<file path="src/rtl/pc_next_unit_if.sv">
`default_nettype none
// ============================================================================
//  Module   : pc_next_unit_if
//  Purpose  : Issue -> next-PC -> IF handshake bundle for pc_next_unit.
//             Signal names keep the unit's point of view (_i into the unit,
//             _o out of the unit).
//  Modports : master - environment side (Issue/IF), drives the unit inputs
//             slave  - pc_next_unit itself
//  Revision : 1.0 - initial release
// ============================================================================
interface pc_next_unit_if #(
    parameter int XLEN = 32
);
    logic            flush_i;
    logic            in_valid_i;
    logic            in_ready_o;
    logic [1:0]      mode_i;
    logic [XLEN-1:0] pc_i;
    logic [XLEN-1:0] rs1_i;
    logic [XLEN-1:0] imm_i;
    logic            ilen2_i;
    logic            cmp_i;
    logic            rd_link_i;
    logic            rs1_link_i;
    logic            out_valid_o;
    logic            out_ready_i;
    logic [XLEN-1:0] pc_next_o;
    logic [XLEN-1:0] link_o;
    logic            misaligned_o;
    logic [XLEN-1:0] ras_top_o;
    logic            ras_valid_o;

    modport master (
        output flush_i, in_valid_i, mode_i, pc_i, rs1_i, imm_i, ilen2_i,
               cmp_i, rd_link_i, rs1_link_i, out_ready_i,
        input  in_ready_o, out_valid_o, pc_next_o, link_o, misaligned_o,
               ras_top_o, ras_valid_o
    );

    modport slave (
        input  flush_i, in_valid_i, mode_i, pc_i, rs1_i, imm_i, ilen2_i,
               cmp_i, rd_link_i, rs1_link_i, out_ready_i,
        output in_ready_o, out_valid_o, pc_next_o, link_o, misaligned_o,
               ras_top_o, ras_valid_o
    );
endinterface
`default_nettype wire

</file>
<file path="src/rtl/pc_next_unit.sv">
`default_nettype none
// ============================================================================
//  Module   : pc_next_unit
//  Purpose  : Registered next-PC generator between Issue and IF. Resolves
//             SEQ / BRANCH / JAL / JALR targets, flags misaligned targets and
//             keeps a small circular return-address stack as a hint for IF.
//  Ports    : clk_i  - clock, rising edge
//             rst_ni - asynchronous active-low reset
//             bus    - pc_next_unit_if.slave (input op, output register,
//                      valid/ready on both sides, flush, RAS view)
//  Revision : 1.0 - initial release
// ============================================================================
module pc_next_unit #(
    parameter int          XLEN       = 32,
    parameter logic [31:0] RESET_PC   = 32'h0000_0080,
    parameter bit          COMPRESSED = 1'b1,
    parameter int          RAS_DEPTH  = 4
) (
    input  logic          clk_i,
    input  logic          rst_ni,
    pc_next_unit_if.slave bus
);
    localparam logic [1:0]      MODE_SEQ  = 2'b00;
    localparam logic [1:0]      MODE_BR   = 2'b01;
    localparam logic [1:0]      MODE_JAL  = 2'b10;
    localparam logic [1:0]      MODE_JALR = 2'b11;
    localparam int              PW        = $clog2(RAS_DEPTH);
    localparam int              CW        = PW + 1;
    localparam logic [XLEN-1:0] RESET_VAL = XLEN'(RESET_PC);

    // ---------------- target computation ----------------
    logic [XLEN-1:0] ilen;
    logic [XLEN-1:0] link;
    logic [XLEN-1:0] target;
    logic            redirect;     // target came from an offset/register
    logic            misaligned;

    assign ilen = (COMPRESSED && bus.ilen2_i) ? XLEN'(2) : XLEN'(4);
    assign link = bus.pc_i + ilen;

    always_comb begin
        target   = link;
        redirect = 1'b0;
        case (bus.mode_i)
            MODE_SEQ: begin
                target   = link;
                redirect = 1'b0;
            end
            MODE_BR: begin
                target   = bus.cmp_i ? (bus.pc_i + bus.imm_i) : link;
                redirect = bus.cmp_i;
            end
            MODE_JAL: begin
                target   = bus.pc_i + bus.imm_i;
                redirect = 1'b1;
            end
            MODE_JALR: begin
                target   = (bus.rs1_i + bus.imm_i) & ~XLEN'(1);
                redirect = 1'b1;
            end
            default: begin
                target   = link;
                redirect = 1'b0;
            end
        endcase
    end

    // Fall-through addresses are never flagged, even if pc_i itself is odd.
    assign misaligned = redirect & (target[0] | (!COMPRESSED & target[1]));

    // ---------------- handshake / output register ----------------
    logic            out_valid_q;
    logic [XLEN-1:0] pc_next_q;
    logic [XLEN-1:0] link_q;
    logic            misaligned_q;
    logic            in_ready;
    logic            accept;
    logic            update;

    assign in_ready = ~out_valid_q | bus.out_ready_i;
    assign accept   = bus.in_valid_i & in_ready;
    assign update   = accept & ~bus.flush_i;

    always_ff @(posedge clk_i or negedge rst_ni) begin
        if (!rst_ni) begin
            out_valid_q  <= 1'b0;
            pc_next_q    <= RESET_VAL;
            link_q       <= '0;
            misaligned_q <= 1'b0;
        end else if (bus.flush_i) begin
            out_valid_q  <= 1'b0;
        end else if (accept) begin
            out_valid_q  <= 1'b1;
            pc_next_q    <= target;
            link_q       <= link;
            misaligned_q <= misaligned;
        end else if (bus.out_ready_i) begin
            out_valid_q  <= 1'b0;
        end
    end

    // ---------------- return-address stack ----------------
    // ras_ptr always indexes the current top; a push pre-increments so a
    // full stack silently overwrites its oldest entry.
    logic [XLEN-1:0] ras_mem [RAS_DEPTH];
    logic [PW-1:0]   ras_ptr, ptr_nx, ptr_m1, wr_idx;
    logic [CW-1:0]   ras_cnt, cnt_nx;
    logic [XLEN-1:0] ras_top_q, top_nx;
    logic            wr_en;
    logic            is_jal_any, push, pop, replace;

    assign is_jal_any = (bus.mode_i == MODE_JAL) | (bus.mode_i == MODE_JALR);
    assign push       = update & is_jal_any & bus.rd_link_i;
    assign pop        = update & (bus.mode_i == MODE_JALR) & bus.rs1_link_i & ~bus.rd_link_i;
    assign replace    = push & (bus.mode_i == MODE_JALR) & bus.rs1_link_i;
    assign ptr_m1     = ras_ptr - 1'b1;

    always_comb begin
        ptr_nx = ras_ptr;
        cnt_nx = ras_cnt;
        top_nx = ras_top_q;
        wr_en  = 1'b0;
        wr_idx = ras_ptr;
        if (bus.flush_i) begin
            cnt_nx = '0;
            top_nx = '0;
        end else if (replace && (ras_cnt != '0)) begin
            // pop-then-push on a non-empty stack rewrites the top in place
            wr_en  = 1'b1;
            top_nx = link;
        end else if (push) begin
            ptr_nx = ras_ptr + 1'b1;
            wr_idx = ras_ptr + 1'b1;
            wr_en  = 1'b1;
            cnt_nx = (ras_cnt == CW'(RAS_DEPTH)) ? ras_cnt : ras_cnt + 1'b1;
            top_nx = link;
        end else if (pop && (ras_cnt != '0)) begin
            ptr_nx = ptr_m1;
            cnt_nx = ras_cnt - 1'b1;
            top_nx = (ras_cnt > CW'(1)) ? ras_mem[ptr_m1] : '0;
        end
    end

    always_ff @(posedge clk_i or negedge rst_ni) begin
        if (!rst_ni) begin
            ras_ptr   <= '0;
            ras_cnt   <= '0;
            ras_top_q <= '0;
        end else begin
            ras_ptr   <= ptr_nx;
            ras_cnt   <= cnt_nx;
            ras_top_q <= top_nx;
        end
    end

    // Storage needs no reset: entries are only read below the valid count.
    always_ff @(posedge clk_i) begin
        if (wr_en) begin
            ras_mem[wr_idx] <= link;
        end
    end

    // ---------------- outputs ----------------
    assign bus.in_ready_o   = in_ready;
    assign bus.out_valid_o  = out_valid_q;
    assign bus.pc_next_o    = pc_next_q;
    assign bus.link_o       = link_q;
    assign bus.misaligned_o = misaligned_q;
    assign bus.ras_top_o    = ras_top_q;
    assign bus.ras_valid_o  = (ras_cnt != '0);
endmodule
`default_nettype wire

</file>
<file path="src/flat_wrapper.sv">
// flat-port wrapper written by rule: the top's interface ports become plain ports
module pc_next_unit_flat 
#(
    parameter int          XLEN       = 32,
    parameter logic [31:0] RESET_PC   = 32'h0000_0080,
    parameter bit          COMPRESSED = 1'b1,
    parameter int          RAS_DEPTH  = 4
)
  (clk_i, rst_ni, bus_flush_i, bus_in_valid_i, bus_mode_i, bus_pc_i, bus_rs1_i, bus_imm_i, bus_ilen2_i, bus_cmp_i, bus_rd_link_i, bus_rs1_link_i, bus_out_ready_i, bus_in_ready_o, bus_out_valid_o, bus_pc_next_o, bus_link_o, bus_misaligned_o, bus_ras_top_o, bus_ras_valid_o);
  pc_next_unit_if #(.XLEN(XLEN)) bus_i ();
  input  logic clk_i;
  input  logic rst_ni;
  input wire logic [$bits(bus_i.flush_i)-1:0] bus_flush_i;
  input wire logic [$bits(bus_i.in_valid_i)-1:0] bus_in_valid_i;
  input wire logic [$bits(bus_i.mode_i)-1:0] bus_mode_i;
  input wire logic [$bits(bus_i.pc_i)-1:0] bus_pc_i;
  input wire logic [$bits(bus_i.rs1_i)-1:0] bus_rs1_i;
  input wire logic [$bits(bus_i.imm_i)-1:0] bus_imm_i;
  input wire logic [$bits(bus_i.ilen2_i)-1:0] bus_ilen2_i;
  input wire logic [$bits(bus_i.cmp_i)-1:0] bus_cmp_i;
  input wire logic [$bits(bus_i.rd_link_i)-1:0] bus_rd_link_i;
  input wire logic [$bits(bus_i.rs1_link_i)-1:0] bus_rs1_link_i;
  input wire logic [$bits(bus_i.out_ready_i)-1:0] bus_out_ready_i;
  output wire logic [$bits(bus_i.in_ready_o)-1:0] bus_in_ready_o;
  output wire logic [$bits(bus_i.out_valid_o)-1:0] bus_out_valid_o;
  output wire logic [$bits(bus_i.pc_next_o)-1:0] bus_pc_next_o;
  output wire logic [$bits(bus_i.link_o)-1:0] bus_link_o;
  output wire logic [$bits(bus_i.misaligned_o)-1:0] bus_misaligned_o;
  output wire logic [$bits(bus_i.ras_top_o)-1:0] bus_ras_top_o;
  output wire logic [$bits(bus_i.ras_valid_o)-1:0] bus_ras_valid_o;
  assign bus_i.flush_i = bus_flush_i;
  assign bus_i.in_valid_i = bus_in_valid_i;
  assign bus_i.mode_i = bus_mode_i;
  assign bus_i.pc_i = bus_pc_i;
  assign bus_i.rs1_i = bus_rs1_i;
  assign bus_i.imm_i = bus_imm_i;
  assign bus_i.ilen2_i = bus_ilen2_i;
  assign bus_i.cmp_i = bus_cmp_i;
  assign bus_i.rd_link_i = bus_rd_link_i;
  assign bus_i.rs1_link_i = bus_rs1_link_i;
  assign bus_i.out_ready_i = bus_out_ready_i;
  assign bus_in_ready_o = bus_i.in_ready_o;
  assign bus_out_valid_o = bus_i.out_valid_o;
  assign bus_pc_next_o = bus_i.pc_next_o;
  assign bus_link_o = bus_i.link_o;
  assign bus_misaligned_o = bus_i.misaligned_o;
  assign bus_ras_top_o = bus_i.ras_top_o;
  assign bus_ras_valid_o = bus_i.ras_valid_o;
  pc_next_unit #(.XLEN(XLEN), .RESET_PC(RESET_PC), .COMPRESSED(COMPRESSED), .RAS_DEPTH(RAS_DEPTH)) u_core (.clk_i(clk_i), .rst_ni(rst_ni), .bus(bus_i));
endmodule
</file>
<file path="config.mk">
export PLATFORM = asap7
export DESIGN_NAME = pc_next_unit_flat
export DESIGN_NICKNAME = d
export VERILOG_FILES = /design/src/rtl/pc_next_unit_if.sv /design/src/rtl/pc_next_unit.sv /design/src/flat_wrapper.sv
export SDC_FILE = /design/constraint.sdc
export NUM_CORES = 1
export LEC_CHECK = 0
export BUFFER_PORTS_ARGS = -buffer_cell BUFx2_ASAP7_75t_R
export CORE_AREA = 1 1 21.1 21.3
export CORNER = TC
export DETAILED_ROUTE_END_ITERATION = 6
export DIE_AREA = 0 0 22.1 22.3
export MAX_ROUTING_LAYER = M5
export PLACE_DENSITY = 0.82
export SYNTH_ARGS = -nofsm -noshare
export SYNTH_HDL_FRONTEND = slang
export SYNTH_SLANG_ARGS = --single-unit
</file>
<file path="constraint.sdc">
# times in ps, capacitances in fF
create_clock -name clk_i -period 425 [get_ports clk_i]
set_input_delay 42.5 -clock clk_i [delete_from_list [all_inputs] [get_ports clk_i]]
set_output_delay 42.5 -clock clk_i [all_outputs]
set_load 5 [all_outputs]
</file>
==> results of run 1 <==
[power by group]
group | switching, uW | leakage [uW] | internal [uW] | total (uW)
Clock | 220 | 0.00815 | 266 | 486
Combinational | 630 | 0.151 | 703 | 1330
Sequential | 162 | 0.0461 | 950 | 1110
Total | 1010 | 0.206 | 1920 | 2930
[synthesized netlist by cell type, types with 41 or more instances]
cell type	instances	area, um^2
XOR2x2	103	16.5
DFFHQNx1	128	37.3
AOI22x1	48	7.00
DFFASRHQNx1	103	39.0
XNOR2x2	48	7.70
AO21x1	117	10.2
MAJx2	52	6.82
AND3x1	43	3.76
OA21x2	195	19.9
OR2x2	52	4.55
INVx1	157	6.87
OAI21x1	41	4.78
NAND2x1	226	19.8
BUFx2	113	8.24
OA211x2	69	8.05
AND2x2	116	10.1
[registers in the layout, indices dropped and copies added, names as in the netlist]
register and count:
u_core.ras_cnt 3, u_core.bus.out_valid_o 1, u_core.ras_ptr 2, u_core.bus.ras_top_o 32
u_core.bus.link_o 32, u_core.bus.misaligned_o 1, u_core.bus.pc_next_o 32, u_core.ras_mem 128
[through the flow]
stage          setup WS (ps)  utilization
6_report                50.2        0.659
5_1_grt                 49.9        0.659
4_1_cts                 67.0        0.659
3_5_place_dp            20.5        0.641
3_3_place_gp            26.7        0.641
2_1_floorplan           47.1            -
[metal layers]
metal  wire length [um]  up-vias  track usage
M5                  141        0       0.0240
M4                  554      156       0.0237
M2                 1930     9669        0.304
M1                    -     6639            -
M3                 2700     1124        0.271
M6                    0        0            -
M7                    0        -            -
[critical path, delay by kind of cell, from the launching register on]
family          cells  cell delay (ps)
simple gates        4              137
flops               1               74
compound gates      2               52
buf+inv             2               50
[worst paths after layout]
path                                       endpoint  slack (ps)  cells after the start
setup / recovery               u_core.ras_mem[2][4]          50                      8
hold / removal              u_core.bus.misaligned_o          10                      3
setup reg to reg               u_core.ras_mem[2][4]          50                      8
hold reg to reg            u_core.bus.ras_top_o[12]          57                      1
max in group asynchronous  u_core.bus.ras_top_o[22]         322                      5
min in group asynchronous   u_core.bus.pc_next_o[7]          12                      5
[cell families (layout without fill, tap and decap cells)]
logic type | count (synthesis) | in the layout | synth area share
and+or+nand+nor | 512 | 512 | 0.192
DFF | 231 | 231 | 0.319
adders and majority gates | 55 | 55 | 0.0308
xor gates and xnor gates | 151 | 151 | 0.101
other | 1 | 103 | 0.000183
AOI/OAI and AO/OA | 593 | 593 | 0.286
buffers and inverters | 284 | 450 | 0.0702
[area by class of cell]
cell class	instances	area, um^2	area share
Clock inverter	2	0.146	0.000553
Timing Repair Buffer	248	19.2	0.0727
Tie cell	103	4.51	0.0171
Tap cell	148	4.32	0.0164
Clock buffer	43	6.15	0.0233
Inverter	157	6.88	0.0261
Multi-Input combinational cell	1311	146	0.554
Sequential cell	231	76.4	0.290
==> flow_metrics.env, run 1 <==
export IMPL_outcome="finished, final reports clean"
export IMPL_synth_cells=1827
export IMPL_grt_pass1_vias=16100
export IMPL_die_h_um=22.3
export IMPL_setup_viol=0
export IMPL_pin_count=207
export IMPL_start_kind="flop"
export IMPL_numCtsBuffers=25
export IMPL_place_area_um2=257
export IMPL_first_pass_iters=4
export IMPL_wl_mm=5.33
export IMPL_drv_slew=0
export IMPL_end_kind="flop"
export IMPL_startpoint="u_core.ras_cnt[0]"
export IMPL_ys_warnings_count=1
export IMPL_core_area_um2=400
export IMPL_power_uw=2930
export IMPL_h_tree_depth=1
export IMPL_maxCapViolCount=0
export IMPL_via_per_inst=7.84
export IMPL_worst_slew_pin_slew_ps=194
export IMPL_path_clk_slew_ps=17
export IMPL_max_slew_margin=0.394
export IMPL_dp_hpwl_mm=4.07
export IMPL_insertion_delay_ps=96
export IMPL_async_flop_share=0.446
export IMPL_drive_above_1_share=0.459
export IMPL_ant_nets=0
export IMPL_drt_iter0_markers=421
export IMPL_grt_max_degree=102
export IMPL_root_buffer="BUFx4"
export IMPL_die_x_um=22.1
export IMPL_hold_start="bus_cmp_i"
export IMPL_path_common_cell="OR3x1"
export IMPL_cts_tree="done"
export IMPL_cts_buffer_depth=3
export IMPL_synth_distinct_cells=47
export IMPL_fin_crit_ps=375
export IMPL_period_share=0.882
export IMPL_num_rows=74
export IMPL_ir_drop_mv=4.88
export IMPL_num_antenna_cells=0
export IMPL_synth_seq_area_share=0.319
export IMPL_max_stage_delay_ps=74
export IMPL_hold_viol_final=0
export IMPL_place_gp_congestion=0.649
export IMPL_cp_required_ps=505
export IMPL_drc=0
export IMPL_fin_tns_setup_ps=0
export IMPL_synth_flop_cell="DFFHQNx1"
export IMPL_powerDensity_mw_per_mm2=11100
export IMPL_synth_avg_cell_area_um2=0.131
export IMPL_vias=17600
export IMPL_synth_area_um2=239
export IMPL_die_area_um2=493
export IMPL_synthToLayoutAreaGrowth_pct=10.2
export IMPL_start_util=0.598
export IMPL_worstPathMaxFanout=64
export IMPL_holdWs_ps=10.3
export IMPL_crit_type="reg2reg"
export IMPL_ys_seq_elements=231
export IMPL_fin_skew_ps=7.01
export IMPL_place_inst=2186
export IMPL_crit_arrival_ps=455
export IMPL_layoutNonFillerInstCount=2243
export IMPL_finalInstanceArea_um2=264
export IMPL_clock_sinks=231
export IMPL_crit_chain="INVx1 -> OR3x1 -> AND3x1 -> OR3x1 -> AO21x2 -> BUFx10 -> NAND2x1 -> OA21x2"
export IMPL_wire_per_inst_um=2.37
export IMPL_final_common_cell="NAND2x1"
export IMPL_nNetsFinal=2186
export IMPL_post_cts_resized=0
export IMPL_grt_use_total=0.167
export IMPL_cp_slowest_cell="DFFASRHQNx1"
export IMPL_grt_pass1_wl_mm=8.32
export IMPL_r2r_start="u_core.ras_cnt[0]"
export IMPL_cts_setup_buffers=0
export IMPL_fillers=2140
export IMPL_final_cell_mix="NAND2x1, BUFx2, OA21x2, INVx1, DFFHQNx1"
export IMPL_rsz0062_at_grt="false"
export IMPL_numPortBuffers=206
export IMPL_postCtsHoldBufs=11
export IMPL_p_leak_uw=0.206
export IMPL_grt_ovfl_total=0
export IMPL_hp_class="in2reg"
export IMPL_max_freq_mhz=2670
Note: power is estimated with default switching activity, not from simulation.
==> run 2: changes to the inputs <==
- ABC_AREA: default -> 1
- CORE_AREA: 1 1 21.1 21.3 -> 1 1 30.7 30.9
- DIE_AREA: 0 0 22.1 22.3 -> 0 0 31.7 31.9
- PLACE_DENSITY: 0.82 -> default
==> run 2 against run 1 <==
Flip-flop and latch count did not move. Global-route usage fell by 5.2 points. Sequential power barely moved. Clock skew rose by 0.49 ps. Non-clock buffer count rose by 9. Synthesized cell count rose by 21%.
==> flow_metrics.env, run 2 <==
export IMPL_finish_utilization=0.330
export IMPL_drc=0
export IMPL_cts_tree="done"
export IMPL_place_gp_congestion=0.631
export IMPL_clock_sinks=231
export IMPL_largest_reg_flops=128
export IMPL_post_cts_resized=0
export IMPL_drt_iter0_markers=320
export IMPL_synth_flop_cell="DFFHQNx1"
export IMPL_pin_count=207
export IMPL_synthTopCellsByCount="INVx1, NOR2x1, AO21x1, NAND2x1, AND2x2"
export IMPL_synth_cells=2217
export IMPL_fin_skew_ps=7.50
export IMPL_finalInstanceArea_um2=291
export IMPL_worstPathMaxFanout=37
export IMPL_wire_per_inst_um=2.71
export IMPL_ys_warnings_count=1
export IMPL_p_leak_uw=0.214
export IMPL_hp_class="in2async"
export IMPL_drive_above_1_share=0.268
export IMPL_postCtsHoldBufs=8
export IMPL_synth_area_um2=261
export IMPL_start_util=0.297
export IMPL_rr_worst_depth=9
export IMPL_r2r_end="u_core.ras_mem[1][9]"
export IMPL_async_flop_share=0.446
export IMPL_nNetsFinal=2585
export IMPL_fin_tns_setup_ps=0
export IMPL_insertion_delay_ps=86
export IMPL_drv_slew=0
export IMPL_grt_pass1_vias=17600
export IMPL_synth_area_top_cells="DFFASRHQNx1, DFFHQNx1, NOR2x1"
export IMPL_grt_pass1_wl_mm=10.8
export IMPL_synth_avg_cell_area_um2=0.118
export IMPL_crit_type="reg2reg"
export IMPL_ir_drop_mv=4.05
export IMPL_r2r_slack_ps=27
export IMPL_first_pass_iters=4
export IMPL_period_share=0.937
export IMPL_num_antenna_cells=0
export IMPL_grt_ovfl_total=0
export IMPL_ant_nets=0
export IMPL_final_cell_mix="INVx1, NOR2x1, AO21x1, BUFx2, NAND2x1"
export IMPL_wl_mm=7.50
export IMPL_die_area_mm2=0.00101
export IMPL_via_per_inst=7.11
export IMPL_synth_seq_area_share=0.292
export IMPL_maxCapViolCount=0
export IMPL_synth_most_common_cell="INVx1"
export IMPL_r2r_start="u_core.ras_ptr[1]"
export IMPL_max_freq_mhz=2510
export IMPL_grt_max_degree=50
export IMPL_top_register="u_core.ras_mem"
export IMPL_numCtsBuffers=16
export IMPL_final_common_cell="INVx1"
export IMPL_yosys_area_top_type_share=0.149
export IMPL_cp_required_ps=502
export IMPL_wl_m4_um=727
export IMPL_h_tree_depth=1
export IMPL_grt_use_total=0.115
export IMPL_path_clk_slew_ps=16
export IMPL_numPortBuffers=206
export IMPL_end_kind="flop"
export IMPL_fin_crit_ps=398
export IMPL_vias=19600
export IMPL_start_kind="flop"
export IMPL_die_h_um=31.9
export IMPL_powerDensity_mw_per_mm2=10400
export IMPL_rsz0062_at_grt="false"
export IMPL_dp_hpwl_mm=6.08
export IMPL_root_buffer="BUFx8"
export IMPL_route_m3_wl_mm=3.46
export IMPL_hold_viol_final=0
export IMPL_cts_buffer_depth=3
export IMPL_cts_setup_buffers=0
export IMPL_synthToLayoutAreaGrowth_pct=11.2
export IMPL_die_x_um=31.7
export IMPL_outcome="finished, final reports clean"
export IMPL_worst_slew_pin_slew_ps=158
export IMPL_ys_seq_elements=231
export IMPL_setup_viol=0
export IMPL_num_rows=110
export IMPL_yosysTopAreaCell="DFFASRHQNx1"
export IMPL_place_area_um2=284
export IMPL_max_slew_margin=0.507
export IMPL_crit_arrival_ps=475
export IMPL_wl_m2_mm=3.05
export IMPL_core_area_um2=880
export IMPL_synth_distinct_cells=43
## run 2: cell types whose count changed in the layout (fill, tap and decap cells not counted), sizes merged, moves of 21 or more
cell   change
AND2      +31
AOI21    +109
XOR2      -22
INV      +214
OA21     -147
AO21     +105
NOR2     +231
AO22      +28
MAJ       -46
NAND2     -32
OAI21     +77
NAND3     +21
OA211     -54
OR2       -42
## run 2: worst max-delay path by stage
| stage | start | to | cells after the start |
|---|---|---|---|
| global placement | bus_mode_i[1] | u_core.ras_mem[1][12] | 10 |
| floorplan | u_core.bus.out_valid_o | u_core.ras_mem[1][17] | 11 |
| finish | u_core.ras_ptr[1] | u_core.ras_mem[1][9] | 9 |
| detailed placement | bus_mode_i[1] | u_core.ras_mem[1][9] | 10 |
| global route | u_core.ras_cnt[0] | u_core.ras_mem[1][9] | 9 |
| CTS | u_core.bus.out_valid_o | u_core.ras_mem[1][9] | 9 |
## run 2: through the flow
stage / power [uW] / hold WS, ps / std cells / worst slack (ps)
CTS: 3040 / 3.08 / 2762 / 35.3
detailed placement: 2510 / 53.6 / 2726 / 19.8
floorplan: 2260 / 15.8 / 2319 / 91.9
finish: 3030 / 7.27 / 2762 / 26.9
global route: 3130 / 5.90 / 2762 / 13.2
global placement: 2510 / 53.4 / 2726 / 25.9
## run 2: report_power, final
group / leakage (uW) / internal (uW) / switching (uW) / total (uW)
Combinational: 0.158 / 610 / 782 / 1390
Clock: 0.00936 / 283 / 250 / 533
Sequential: 0.0462 / 984 / 118 / 1100
## run 2: worst max-delay path, stage by stage (launching register included)
cell,delay (ps)
DFFASRHQNx1,94
AND2x2,53
NOR2x1,25
NAND2x1,17
OA21x2,27
BUFx3,29
NAND2x2,15
INVx3,58
NOR2x1,27
AO21x1,26
## run 2: final cells by class
type / instances / area (um^2)
clock inverter: 5 / 0.714
multi-input combinational: 1498 / 159
clock buffer: 23 / 5.67
sequential: 231 / 76.4
tap: 276 / 8.05
inverter: 369 / 16.3
timing repair buffer: 257 / 19.9
fill: 4431 / 590
tie: 103 / 4.51
## run 2: logic make-up after synthesis
kind of cell,after synthesis,share of synthesized area
and+or+nand+nor,696,0.246
other,1,0.000167
adders and majority gates,9,0.00507
buffers and inverters,487,0.0984
AOI/OAI and AO/OA,672,0.284
DFF,231,0.292
xor gates and xnor gates,121,0.0742
## run 2: layer usage
| layer | up-vias | track usage | share of wire |
|---|---|---|---|
| M1 | 7547 | - | - |
| M2 | 10900 | 0.216 | 0.41 |
| M3 | 1018 | 0.173 | 0.46 |
| M4 | 131 | 0.0238 | 0.097 |
| M5 | 0 | 0.0173 | 0.034 |
| M6 | 0 | - | 0 |
| M7 | - | - | 0 |
==> run 3: changes to the inputs <==
- ABC_AREA: 1 -> 0
- CORE_AREA: 1 1 30.7 30.9 -> 1 1 29.4 29.6
- CTS_BUF_LIST: default -> BUFx8_ASAP7_75t_R
- DIE_AREA: 0 0 31.7 31.9 -> 0 0 30.4 30.6
- SKIP_LAST_GASP: default -> 1
==> run 3 against run 2 <==
Via count decreased by 11%. Global-route usage decreased by 1.2 points. Routed wire length decreased by 17%. Power decreased by 1.1%. Cell count decreased by 14%. Critical path type unchanged. Largest power group unchanged.
==> flow_metrics.env, run 3 (same netlist as run 1, synthesis figures left out) <==
export IMPL_outcome="finished, final reports clean"
export IMPL_num_antenna_cells=0
export IMPL_layoutNonFillerInstCount=2377
export IMPL_rr_worst_depth=8
export IMPL_drive_above_1_share=0.460
export IMPL_drv_slew=0
export IMPL_top_register="u_core.ras_mem"
export IMPL_worst_slew_pin_slew_ps=183
export IMPL_numCtsBuffers=28
export IMPL_fillers=3878
export IMPL_route_m3_wl_mm=2.98
export IMPL_root_buffer="BUFx8"
export IMPL_nNetsFinal=2201
export IMPL_start_util=0.298
export IMPL_grt_pass1_wl_mm=9.36
export IMPL_ant_nets=0
export IMPL_grt_use_total=0.103
export IMPL_clock_sinks=231
export IMPL_crit_type="reg2reg"
export IMPL_start_kind="flop"
export IMPL_startpoint="u_core.ras_cnt[1]"
export IMPL_crit_arrival_ps=454
export IMPL_period_share=0.905
export IMPL_wire_per_inst_um=2.63
export IMPL_pre_cts_ws_ps=14.0
export IMPL_path_common_cell="OR3x1"
export IMPL_core_area_um2=804
export IMPL_synthToLayoutAreaGrowth_pct=12.5
export IMPL_r2r_end="u_core.ras_mem[3][26]"
export IMPL_r2r_start="u_core.ras_cnt[1]"
export IMPL_largest_reg_flops=128
export IMPL_rsz0062_at_grt="false"
export IMPL_die_x_um=30.4
export IMPL_cp_required_ps=494
export IMPL_wl_m4_um=517
export IMPL_r2r_slack_ps=40
export IMPL_fin_ws_ps=40.3
export IMPL_powerDensity_mw_per_mm2=11100
export IMPL_pin_count=207
export IMPL_hp_class="in2reg"
export IMPL_max_stage_delay_ps=65
export IMPL_max_slew_margin=0.430
export IMPL_fin_crit_ps=385
export IMPL_numPortBuffers=206
export IMPL_end_kind="flop"
export IMPL_place_inst=2318
export IMPL_drc=0
export IMPL_fin_tns_setup_ps=0
export IMPL_die_area_um2=930
export IMPL_dp_hpwl_mm=4.95
export IMPL_setup_viol=0
export IMPL_grt_max_degree=42
export IMPL_maxCapViolCount=0
export IMPL_hold_viol_final=0
export IMPL_wl_mm=6.26
export IMPL_grt_pass1_vias=16200
export IMPL_via_per_inst=7.37
export IMPL_endpoint="u_core.ras_mem[3][26]"
export IMPL_max_freq_mhz=2600
export IMPL_wl_m2_mm=2.52
export IMPL_place_gp_congestion=0.636
export IMPL_cts_buffer_depth=3
export IMPL_insertion_delay_ps=83
export IMPL_num_rows=105
export IMPL_cp_slowest_cell="DFFASRHQNx1"
export IMPL_die_h_um=30.6
export IMPL_multi_input_area_um2=146
export IMPL_final_cell_mix="NAND2x1, BUFx2, OA21x2, INVx1, DFFHQNx1"
export IMPL_cts_tree="done"
export IMPL_worstPathMaxFanout=32
export IMPL_ir_drop_mv=3.37
export IMPL_crit_chain="INVx1 -> OR3x1 -> AND3x1 -> XNOR2x2 -> OR3x1 -> BUFx3 -> NAND2x1 -> OA21x2"
export IMPL_grt_ovfl_total=0
export IMPL_path_clk_slew_ps=15
export IMPL_final_common_cell="NAND2x1"
export IMPL_p_leak_uw=0.208
export IMPL_fin_skew_ps=5.19
export IMPL_first_pass_iters=4
export IMPL_cts_setup_buffers=0
export IMPL_seq_area_um2=76.4
export IMPL_post_cts_resized=0
export IMPL_drt_iter0_markers=306
export IMPL_h_tree_depth=1
export IMPL_vias=17500
[run 3: cell count changes in the layout (fill, tap and decap cells not counted), moves of 39 or more]
cell and change:
NOR2x1 -226, INVx1 -194, OA21x2 +147, AOI21x1 -109, AO21x1 -107, OAI21x1 -77, OA211x2 +54, MAJx2 +45
OR2x2 +41, NAND2x1 +39
[run 3: worst max-delay path, delay by kind of cell (launching register included)]
| family | cells | cell delay (ps) |
|---|---|---|
| buf+inv | 2 | 78 |
| xor+xnor | 1 | 43 |
| simple gates | 4 | 141 |
| compound gates | 1 | 25 |
| flops | 1 | 65 |
[run 3: how the worst min path moves through the flow]
stage | to | slack, ps | depth (start not counted) | startpoint
2_1_floorplan | u_core.bus.pc_next_o[7] | 16 | 0 | rst_ni
3_3_place_gp | u_core.bus.ras_top_o[12] | 57 | 1 | u_core.bus.ras_top_o[12]
3_5_place_dp | u_core.bus.ras_top_o[11] | 58 | 1 | u_core.bus.ras_top_o[11]
4_1_cts | u_core.ras_cnt[0] | 2 | 3 | bus_flush_i
5_1_grt | u_core.ras_cnt[0] | 0.4 | 3 | bus_flush_i
6_report | u_core.ras_cnt[0] | 6 | 3 | bus_flush_i
[run 3: what timing repair did]
action,in CTS,in global routing
endpoints found under the setup margin,0,0
hold buffers,7,0
hold endpoints to repair,46,0
[run 3: stage by stage]
stage | utilization | instance area [um^2] | power (uW) | hold WS, ps
4_1_cts | 0.335 | 269 | 3010 | 1.80
3_3_place_gp | 0.325 | 261 | 2460 | 57.3
6_report | 0.335 | 269 | 2990 | 5.84
2_1_floorplan | - | 244 | 2280 | 15.8
5_1_grt | 0.335 | 269 | 3100 | 0.420
3_5_place_dp | 0.325 | 261 | 2480 | 57.7
[run 3: per-layer routing]
layer	global-route usage	vias to the layer above	part of all wire
M1	-	6674	-
M2	0.186	9773	0.40
M3	0.159	917	0.48
M4	0.0190	166	0.083
M5	0.0208	0	0.039
M6	-	0	0
M7	-	-	0
[run 3: final cells by class]
cell class | instances | share of cell area
Multi-Input combinational cell | 1311 | 0.543
Sequential cell | 231 | 0.284
Timing Repair Buffer | 260 | 0.0747
Tap cell | 263 | 0.0285
Inverter | 157 | 0.0256
Clock buffer | 37 | 0.0240
Tie cell | 103 | 0.0167
Clock inverter | 15 | 0.00379
[run 3: power by group]
group / internal, uW / switching, uW / total [uW]
Combinational: 706 / 634 / 1340
Clock: 301 / 235 / 536
Sequential: 951 / 167 / 1120
Total: 1960 / 1040 / 2990
